[config.mk]
export PLATFORM = ihp-sg13g2
export DESIGN_NAME = m_div_ctrl
export DESIGN_NICKNAME = d
export VERILOG_FILES = /design/src/rtl/m_div_ctrl.sv
export SDC_FILE = /design/constraint.sdc
export NUM_CORES = 1
export LEC_CHECK = 0
export ABC_AREA = 1
export BUFFER_PORTS_ARGS = -buffer_cell sg13g2_buf_2
export CAP_MARGIN = 30
export CORE_UTILIZATION = 45
export CTS_CLUSTER_DIAMETER = 100
export DETAILED_ROUTE_END_ITERATION = 8
export PLACE_DENSITY = 0.75
export SYNTH_ARGS = -nofsm -noshare
export SYNTH_HDL_FRONTEND = slang
export SYNTH_SLANG_ARGS = --single-unit
export TNS_END_PERCENT = 30
[constraint.sdc]
create_clock -name clk -period 5.55 [get_ports clk]
set_input_delay 0.555 -clock clk [delete_from_list [all_inputs] [get_ports clk]]
set_output_delay 0.555 -clock clk [all_outputs]
set_load 0.01 [all_outputs]
[src/rtl/m_div_ctrl.sv]
// Sequencing controller for the iterative restoring divider (DIV/DIVU/REM/REMU).
// Drives the datapath R/D/Z mux selects and applies sign, divide-by-zero and overflow rules.
`ifndef MUX_R_LENGTH
`define MUX_R_LENGTH 2
`endif
`ifndef MUX_D_LENGTH
`define MUX_D_LENGTH 2
`endif
`ifndef MUX_Z_LENGTH
`define MUX_Z_LENGTH 2
`endif
`ifndef MUX_R_KEEP
`define MUX_R_KEEP     2'd0
`define MUX_R_A        2'd1
`define MUX_R_A_NEG    2'd2
`define MUX_R_SUB_KEEP 2'd3
`endif
`ifndef MUX_D_KEEP
`define MUX_D_KEEP  2'd0
`define MUX_D_B     2'd1
`define MUX_D_B_NEG 2'd2
`define MUX_D_SHR   2'd3
`endif
`ifndef MUX_Z_KEEP
`define MUX_Z_KEEP    2'd0
`define MUX_Z_ZERO    2'd1
`define MUX_Z_SHL_ADD 2'd2
`endif

module m_div_ctrl #(
  parameter int XLEN  = 32,
  parameter int ITERS = 32
) (
  input  logic                     clk,
  input  logic                     resetn,
  input  logic                     start,
  input  logic [1:0]               op,
  input  logic [XLEN-1:0]          rs1,
  input  logic [XLEN-1:0]          rs2,
  input  logic [XLEN-1:0]          R,
  input  logic [XLEN-1:0]          Z,
  output logic [`MUX_R_LENGTH-1:0] mux_R,
  output logic [`MUX_D_LENGTH-1:0] mux_D,
  output logic [`MUX_Z_LENGTH-1:0] mux_Z,
  output logic                     busy,
  output logic                     done,
  output logic [XLEN-1:0]          result
);

  // state | meaning
  // IDLE  | waiting for start; special cases answered here directly
  // LOAD  | datapath loads |dividend|, |divisor|, clears quotient
  // ITER  | one restoring-division step per cycle, ITERS cycles
  // FIN   | sign-correct and register the result, pulse done
  typedef enum logic [1:0] {IDLE, LOAD, ITER, FIN} state_t;

  localparam int CW = $clog2(ITERS);
  localparam logic [CW-1:0]   LAST    = CW'(ITERS - 1);
  localparam logic [XLEN-1:0] INT_MIN = {1'b1, {(XLEN-1){1'b0}}};
  localparam logic [1:0] OP_DIV = 2'b00, OP_DIVU = 2'b01, OP_REM = 2'b10;

  state_t          state_q, state_d;
  logic [CW-1:0]   cnt_q, cnt_d;
  logic [1:0]      op_q, op_d;
  logic            nega_q, nega_d, negb_q, negb_d;
  logic            busy_q, busy_d, done_q, done_d;
  logic [XLEN-1:0] result_q, result_d;

  logic div_zero, ovf;
  assign div_zero = (rs2 == '0);
  assign ovf      = ~op[0] && (rs1 == INT_MIN) && (rs2 == '1);

  always_ff @(posedge clk) begin
    if (!resetn) begin
      state_q  <= IDLE;
      cnt_q    <= '0;
      op_q     <= '0;
      nega_q   <= 1'b0;
      negb_q   <= 1'b0;
      busy_q   <= 1'b0;
      done_q   <= 1'b0;
      result_q <= '0;
    end else begin
      state_q  <= state_d;
      cnt_q    <= cnt_d;
      op_q     <= op_d;
      nega_q   <= nega_d;
      negb_q   <= negb_d;
      busy_q   <= busy_d;
      done_q   <= done_d;
      result_q <= result_d;
    end
  end

  always_comb begin
    state_d = state_q;
    case (state_q)
      IDLE:    if (start && !div_zero && !ovf) state_d = LOAD;
      LOAD:    state_d = ITER;
      ITER:    if (cnt_q == LAST) state_d = FIN;
      FIN:     state_d = IDLE;
      default: state_d = IDLE;
    endcase
  end

  always_comb begin
    cnt_d    = cnt_q;
    op_d     = op_q;
    nega_d   = nega_q;
    negb_d   = negb_q;
    busy_d   = busy_q;
    done_d   = 1'b0;
    result_d = result_q;
    case (state_q)
      IDLE: begin
        if (start) begin
          if (div_zero) begin
            result_d = op[1] ? rs1 : '1;
            done_d   = 1'b1;
          end else if (ovf) begin
            result_d = op[1] ? '0 : INT_MIN;
            done_d   = 1'b1;
          end else begin
            busy_d = 1'b1;
            op_d   = op;
            nega_d = ~op[0] & rs1[XLEN-1];
            negb_d = ~op[0] & rs2[XLEN-1];
          end
        end
      end
      LOAD: cnt_d = '0;
      ITER: cnt_d = cnt_q + 1'b1;
      FIN: begin
        case (op_q)
          OP_DIV:  result_d = (nega_q ^ negb_q) ? -Z : Z;
          OP_DIVU: result_d = Z;
          OP_REM:  result_d = nega_q ? -R : R;
          default: result_d = R;
        endcase
        done_d = 1'b1;
        busy_d = 1'b0;
      end
      default: ;
    endcase
  end

  always_comb begin
    mux_R = `MUX_R_KEEP;
    mux_D = `MUX_D_KEEP;
    mux_Z = `MUX_Z_KEEP;
    case (state_q)
      LOAD: begin
        mux_R = nega_q ? `MUX_R_A_NEG : `MUX_R_A;
        mux_D = negb_q ? `MUX_D_B_NEG : `MUX_D_B;
        mux_Z = `MUX_Z_ZERO;
      end
      ITER: begin
        mux_R = `MUX_R_SUB_KEEP;
        mux_D = `MUX_D_SHR;
        mux_Z = `MUX_Z_SHL_ADD;
      end
      default: ;
    endcase
  end

  assign busy   = busy_q;
  assign done   = done_q;
  assign result = result_q;

endmodule

==> results of run 1 <==
[registers in the layout, summed over array words and instances, names as in the netlist]
| signal | cells |
|---|---|
| busy | 1 |
| state_q | 2 |
| negb_q | 1 |
| done | 1 |
| result | 32 |
| nega_q | 1 |
| cnt_q | 5 |
| op_q | 2 |
[logic make-up (layout without fill, tap and decap cells)]
kind of cell	count (synthesis)	count (layout)	synth area share, %
simple gates	382	382	41.9
compound gates	166	166	19.5
buf+inv	130	325	10.3
flops	45	45	26.6
xor+xnor	9	9	1.58
other cells	1	45	0.0876
[through the flow]
step	std cells	worst slack [ns]	cell area (um2)	power [mW]
2_1_floorplan	777	3.38	8610	0.696
3_3_place_gp	960	2.73	10200	0.804
3_5_place_dp	960	2.71	10200	0.808
4_1_cts	972	2.96	10300	0.946
5_1_grt	972	2.69	10300	1.00
6_report	972	2.96	10300	0.948
[cells in the mapped netlist]
cell	count	share of area, %
a21o_1	1	0.15
a21oi_1	61	6.7
a221oi_1	11	1.9
a22oi_1	27	3.5
and2_1	3	0.33
and3_1	2	0.31
buf_1	24	2.1
buf_4	4	0.70
buf_8	3	0.85
dfrbpq_1	45	27
dlygate4sd2_1	1	0.18
inv_1	96	6.3
inv_2	2	0.18
nand2_1	97	8.5
nand2_2	12	1.6
nand2b_1	31	3.4
nand2b_2	5	0.88
nand3_1	84	9.2
nand3b_1	19	2.9
nand4_1	33	4.3
nor2_1	50	4.4
nor2_2	4	0.53
nor2b_1	6	0.66
nor2b_2	3	0.46
nor3_1	12	1.3
nor3_2	6	1.2
nor4_1	15	2.0
o21ai_1	66	7.2
tiehi	1	0.088
xnor2_1	7	1.2
xor2_1	2	0.35
[worst reg2reg max path: cells and delay by family (launching register included)]
kind / cells / stage delay, ns
AOI/OAI and AO/OA: 1 / 0.05
xor gates and xnor gates: 1 / 0.10
buffers and inverters: 5 / 0.87
DFF: 1 / 0.23
and+or+nand+nor: 6 / 0.67
[per-layer routing]
layer / share of wire (%) / track usage, % / routed length, um / vias to the layer above
Metal5: 0 / 0 / 0 / -
Metal4: 4.0 / 0 / 948 / 0
Metal3: 45 / 17.1 / 10600 / 177
Metal2: 51 / 27.3 / 12300 / 2616
Metal1: - / - / - / 2990
[report_power, final]
group          switching, mW  internal (mW)
logic                  0.206          0.128
clock network         0.0791         0.0614
registers            0.00949          0.463
total                  0.294          0.653
[worst paths after layout]
path	cells after the start	slack, ns	endpoint
worst min register to register	2	0.30	result[22]
worst max register to register	13	3.52	result[10]
worst max-delay path	15	2.96	result[18]
worst min-delay path	2	0.30	result[22]
[final cells by class]
cell class	count	area, um2	share of cell area, %
timing repair buffer	215	1870	18.2
sequential	45	2200	21.4
tie	45	327	3.17
inverter	98	537	5.21
multi-input combinational	557	5220	50.7
clock buffer	9	131	1.27
clock inverter	3	16.3	0.158
==> results.toml, run 1 <==
[routing]
drtIter0Drc = 347
vias = 5783
viasPerCell = 5.95
wl_per_cell_um = 24.5
final_antenna_net_count = 0
first_pass_iters = 4
drt-total-wl_um = 23800
drc = 0

[layout]
syn2layout_area_growth_pct = 24.4
drive_above_1_share_pct = 21.9
nFillCells = 1132
nets = 1104
num_antenna_cells = 0
final_cell_mix = "172 x buf_2, 99 x inv_1, 97 x nand2_1, 84 x nand3_1, 66 x o21ai_1"
layout.cells.most_common = "buf_2"
postLayoutCoreUtil_pct = 57.6

[floorplan]
rows = 35
nWellTaps = 0
coreArea_mm2 = 0.0179
die_area_mm2 = 0.0291
start_util_pct = 46.3
num_io_pins = 173
fp.dieW_um = 171
dieHeight_um = 171

[global_routing]
grt_usage_pct = 10.8
antenna_found_initial = 0
grt_pass1_vias = 5549
grt.overflow.total = 0
grt_pass1_wl_um = 36000
grt_start_max_net_pins = 9

[setup_path]
slowest_delay_ns = 0.25
cp_num_buf_inv = 5
cp.arrival_ns = 2.69
critPathTopFamily = "simple AND/OR/NAND/NOR gates"
crit_top_cell = "buf_1"
rr_startpoint = "nega_q"
cp.required_ns = 5.65
cp_slowest_cell = "nor4_1"
crit_path_end_kind = "flop"
critical_path.cell_chain = "buf_2 -> nor4_1 -> nand4_1 -> nor3_1 -> nand4_1 -> nand2_1 -> nand3_1 -> o21ai_1 -> nand2_2 -> inv_1 -> buf_1 -> buf_1 -> buf_1 -> nand3_1 -> o21ai_1"
setup.worst_path.start = "rs1[22]"
start_kind = "input pin"
cp_max_fo = 8
criticalPathCategory = "in2reg"

[clocking]
cts_tree = "built"
root_buffer = "buf_4"
post_cts_resized = 0
hold_buffers = 0
htree_num_levels = 3
cts_num_sinks = 45
cts_setup_buffers = 0
clock_latency_ns = 0.24
clock_path_buffers = 2
clk_pin_slew_worst_paths_ns = 0.05
numCtsBuffers = 9

[synthesis]
synth_cells = 733
netlist_area_mm2 = 0.00829
ys_ff_latch = 45
yosysWarnings = 1
yosysSeqAreaShare_pct = 26.6
synth_cell_types = 31
avgSynthCellArea_um2 = 11.3

[timing]
fin_setup_tns_ns = 0
hold_violations = 0
relSlewSlack_pct = 83.8
tightest_slew_ns = 0.407
drv_fanout = 0
min_period_ns = 2.59
rsz0062_at_grt = "false"
timing.hold.ws_ns = 0.300
finalSetupViolations = 0
skew_ns = 0.00355
max_freq_mhz = 387
finalCritPeriodShare_pct = 46.6
finalMaxSlewViolations = 0

[hold_path]
hp-start = "result[22]"
hold_class = "reg2reg"

[placement]
gp_congestion = 0.602
hpwl_um = 20300
io_buffers = 172

[pwr]
irDropWorstVdd_mv = 2.56
power_density_mw_per_mm2 = 91.9
p_leak_nw = 497

[run]
maxCapViolations = 0

[status]
status = "complete, no violations"
No activity file was read; power rests on OpenSTA's default activity.
==> run 2: changes to the inputs <==
PLACE_DENSITY = 0.78   (was 0.75)
clock period = 2.2 ns   (was 5.55 ns; I/O delays follow)
==> results.toml, run 2 (same netlist as run 1, synthesis figures left out) <==
[status]
status = "complete, no violations"

[routing]
wl_per_cell_um = 24.6
final_antenna_net_count = 0
top_layer_used = "Metal4"
drc = 0
drtIter0Drc = 419
vias = 5786
drt-total-wl_um = 24300
viasPerCell = 5.87
first_pass_iters = 4
drt-metal2-wl_um = 12200
metal4_length_um = 1140
routed-wl-metal3_um = 11000

[setup_path]
r2r_slack_ns = 0.53
cp.arrival_ns = 2.04
rr_startpoint = "nega_q"
cp.required_ns = 2.31
r2r-end = "result[10]"
crit_path_end_kind = "flop"
criticalPathCategory = "in2reg"
slowest_delay_ns = 0.25
cp_slowest_cell = "nand4_1"
critical_path.cell_chain = "buf_2 -> inv_1 -> nand4_1 -> nor3_2 -> nand4_1 -> nor3_2 -> nand4_1 -> nor2_2 -> nand2b_2 -> a21oi_1 -> xnor2_1 -> nand2_1 -> nand2_1 -> nand2_1 -> nand2_1"
reg2regPathDepth = 10
start_kind = "input pin"
crit_top_cell = "nand2_1"
critPathTopFamily = "simple AND/OR/NAND/NOR gates"
cp_max_fo = 5
cp_num_buf_inv = 2

[layout]
nets = 1118
syn2layout_area_growth_pct = 26.2
num_antenna_cells = 0
final_cell_mix = "177 x buf_2, 99 x inv_1, 97 x nand2_1, 84 x nand3_1, 66 x o21ai_1"
drive_above_1_share_pct = 22.4
layout.cells.most_common = "buf_2"
nFillCells = 1101
largest_register_ff_count = 32

[timing]
tightest_slew_ns = 0.391
finalMaxSlewViolations = 0
drv_fanout = 0
min_period_ns = 1.93
layout_setup_ws_ns = 0.274
fin_setup_tns_ns = 0
skew_ns = 0.0111
hold_violations = 0
finalSetupViolations = 0
finalCritPeriodShare_pct = 87.6
max_freq_mhz = 519
relSlewSlack_pct = 84.4
rsz0062_at_grt = "false"

[floorplan]
start_util_pct = 46.3
nWellTaps = 0
num_io_pins = 173
dieHeight_um = 171
rows = 35
fp.dieW_um = 171
die_area_mm2 = 0.0291
coreArea_mm2 = 0.0179

[clocking]
post_cts_resized = 0
hold_buffers = 0
clk_pin_slew_worst_paths_ns = 0.05
htree_num_levels = 3
root_buffer = "buf_4"
clock_path_buffers = 2
cts_num_sinks = 45
numCtsBuffers = 9
cts_tree = "built"
cts_setup_buffers = 0
clock_latency_ns = 0.23

[pwr]
p_total_mw = 2.42
p_comb_share_pct = 35.8
switching_share_pct = 31.5
power.share.clock_pct = 14.9
p_int_mw = 1.66
irDropWorstVdd_mv = 6.44
p_sw_mw = 0.761
power_density_mw_per_mm2 = 231
p_seq_share_pct = 49.3
p_leak_nw = 492

[global_routing]
grt_usage_pct = 11.2
antenna_found_initial = 0
grt.overflow.total = 0
grt_pass1_vias = 5602
grt_start_max_net_pins = 9
grt_pass1_wl_um = 37100

[hold_path]
hold-path-cell-count = 3
hold_class = "in2reg"
hold_path_end = "op_q[1]"
hp-start = "op[1]"

[placement]
gp_congestion = 0.591
hpwl_um = 20700
dp_slack_ns = 0.0448
io_buffers = 172

[run]
maxCapViolations = 0
-- run 2: power groups by stage --
stage                     clock network (mW)  logic (mW)  registers (mW)
after floorplan                            0       0.549            1.21
after global placement                     0       0.836            1.21
after detailed placement                   0       0.849            1.21
after CTS                              0.364       0.852            1.19
after global routing                   0.396       0.961            1.20
final                                  0.361       0.866            1.19
-- run 2: layout make-up --
class,count,area (um2),area share (%)
tie cells,45,327,3.12
clock buffers,9,131,1.25
flip-flops and latches,45,2200,21.1
clock inverters,3,16.3,0.156
repair buffers,229,2020,19.3
multi-input cells,557,5220,49.9
inverters,98,537,5.13
-- run 2: stage by stage --
| step | utilization [%] | area, um2 | hold slack [ns] | std cells |
|---|---|---|---|---|
| detailed placement | 57.6 | 10300 | 0.286 | 974 |
| CTS | 58.4 | 10500 | 0.175 | 986 |
| finish | 58.4 | 10500 | 0.189 | 986 |
| global placement | 57.6 | 10300 | 0.283 | 974 |
| floorplan | - | 8610 | 0.280 | 777 |
| global route | 58.4 | 10500 | 0.165 | 986 |
-- run 2: worst max-delay path by stage --
stage | endpoint | depth (start not counted) | from | slack, ns
4_1_cts | result[28] | 15 | Z[2] | 0.30
6_report | result[28] | 15 | Z[2] | 0.27
3_3_place_gp | result[28] | 16 | R[0] | 0.12
3_5_place_dp | result[23] | 13 | Z[2] | 0.04
5_1_grt | result[26] | 14 | Z[2] | 0.08
2_1_floorplan | result[22] | 15 | Z[1] | 0.37
-- run 2: tightest hold or removal path, delay by kind of cell --
| family | cells | cell delay [ns] |
|---|---|---|
| AOI/OAI and AO/OA | 2 | 0.11 |
| buffers and inverters | 1 | 0.06 |
-- run 2: routing by layer --
layer	track usage [%]	vias up
Metal1	-	3018
Metal2	27.8	2583
Metal3	17.8	185
Metal4	0.328	0
Metal5	0	-
==> run 3: changes to the inputs <==
CELL_PAD_IN_SITES_DETAIL_PLACEMENT = 0   (was default)
CELL_PAD_IN_SITES_GLOBAL_PLACEMENT = 1   (was default)
CORE_UTILIZATION = 35   (was 45)
PLACE_DENSITY = 0.83   (was 0.78)
==> results.toml, run 3 (same netlist as run 1, synthesis figures left out) <==
[clocking]
clk_pin_slew_worst_paths_ns = 0.03
root_buffer = "buf_8"
htree_num_levels = 3
cts_tree = "built"
post_cts_resized = 0
clock_latency_ns = 0.18
clock_path_buffers = 2
numCtsBuffers = 9
cts_num_sinks = 45

[floorplan]
die_area_mm2 = 0.0357
rows = 40
fp.dieW_um = 189
start_util_pct = 35.7
nWellTaps = 0
num_io_pins = 173
coreArea_mm2 = 0.0232
dieHeight_um = 189

[global_routing]
grt_pass1_vias = 5744
antenna_found_initial = 0
grt_pass1_wl_um = 39600
grt_usage_pct = 9.72
grt.overflow.total = 0
grt_start_max_net_pins = 9

[timing]
drv_fanout = 0
finalSetupViolations = 0
finalCritPeriodShare_pct = 90.2
tightest_slew_ns = 0.325
rsz0062_at_grt = "true"
skew_ns = 0.00355
relSlewSlack_pct = 87.1
hold_violations = 0
min_period_ns = 1.98
max_freq_mhz = 504
finalMaxSlewViolations = 0

[setup_path]
cp.required_ns = 2.25
cp_max_fo = 8
cp.arrival_ns = 2.03
start_kind = "input pin"
criticalPathCategory = "in2reg"
crit_path_end_kind = "flop"

[routing]
drt-total-wl_um = 26200
drtIter0Drc = 435
viasPerCell = 5.82
vias = 5785
first_pass_iters = 4
drc = 0
wl_per_cell_um = 26.4
final_antenna_net_count = 0

[layout]
final_cell_mix = "175 x buf_2, 99 x inv_1, 97 x nand2_1, 84 x nand3_1, 66 x o21ai_1"
layout.cells.most_common = "buf_2"
num_antenna_cells = 0
layout.cells.non_filler = 994
syn2layout_area_growth_pct = 27.4
largest_register_ff_count = 32
drive_above_1_share_pct = 21.7
nets = 1126

[hold_path]
hold_class = "in2reg"

[status]
status = "complete, no violations"

[placement]
placed_cells = 980
hpwl_um = 22400
gp_congestion = 0.595
io_buffers = 172

[pwr]
power_density_mw_per_mm2 = 247
p_total_mw = 2.61
irDropWorstVdd_mv = 4.98
p_leak_nw = 814

[run]
maxCapViolations = 0
## run 3: cell count changes in the layout (fill, tap and decap cells not counted)
cell	previous run	this run
buf_1	49	62
buf_4	10	0
buf_8	2	9
buf_2	177	175
## run 3: worst max-delay path, cell delays in order
cell and delay, ns:
buf_2 0.06, nor4_1 0.30, nand4_1 0.22, nor3_1 0.12, nand4_1 0.12, nand2_1 0.08
nand3_1 0.10, o21ai_1 0.15, nand2_2 0.09, inv_1 0.15, buf_1 0.20, nand3_1 0.13
o21ai_1 0.06
## run 3: through the flow
step	TNS (ns)	area (um2)	setup WS [ns]	util, %	hold slack [ns]
4_1_cts	0	10500	0.215	45.4	0.240
3_5_place_dp	0	10300	0.0259	44.4	0.287
2_1_floorplan	0	8610	0.368	-	0.280
6_report	0	10600	0.217	45.5	0.257
5_1_grt	-0.0223	10600	-0.0223	45.5	0.248
3_3_place_gp	0	10300	0.0365	44.4	0.287
## run 3: per-layer routing
metal,part of all wire (%),routed length [um],track usage (%),vias to the layer above
Metal1,-,-,-,3043
Metal2,53,13800,24.5,2615
Metal3,45,11700,15.4,125
Metal4,2.6,691,0,2
Metal5,0.015,4,0,-
## run 3: area by class of cell
cell class | instances | area (um2)
fillers | 1558 | 12700
inverters | 98 | 537
repair buffers | 237 | 2040
flip-flops and latches | 45 | 2200
clock buffers | 9 | 212
clock inverters | 3 | 16.3
tie cells | 45 | 327
multi-input cells | 557 | 5220
## run 3: where the power goes
group          internal [mW]  switching (mW)  total [mW]
registers               1.17          0.0262        1.20
logic                  0.332           0.543       0.875
clock network          0.305           0.226       0.532
## run 3: final timing paths
path | startpoint | to | slack [ns] | cells after the start
max | rs1[14] | result[14] | 0.22 | 13
min | rs2[31] | negb_q | 0.26 | 3
max reg2reg | nega_q | result[16] | 0.36 | 12
min reg2reg | result[15] | result[15] | 0.29 | 2
## run 3: timing repair
item / CTS / global route
hold buffers: 0 / 0
setup buffers: 0 / 2
setup endpoints to repair: 0 / 4
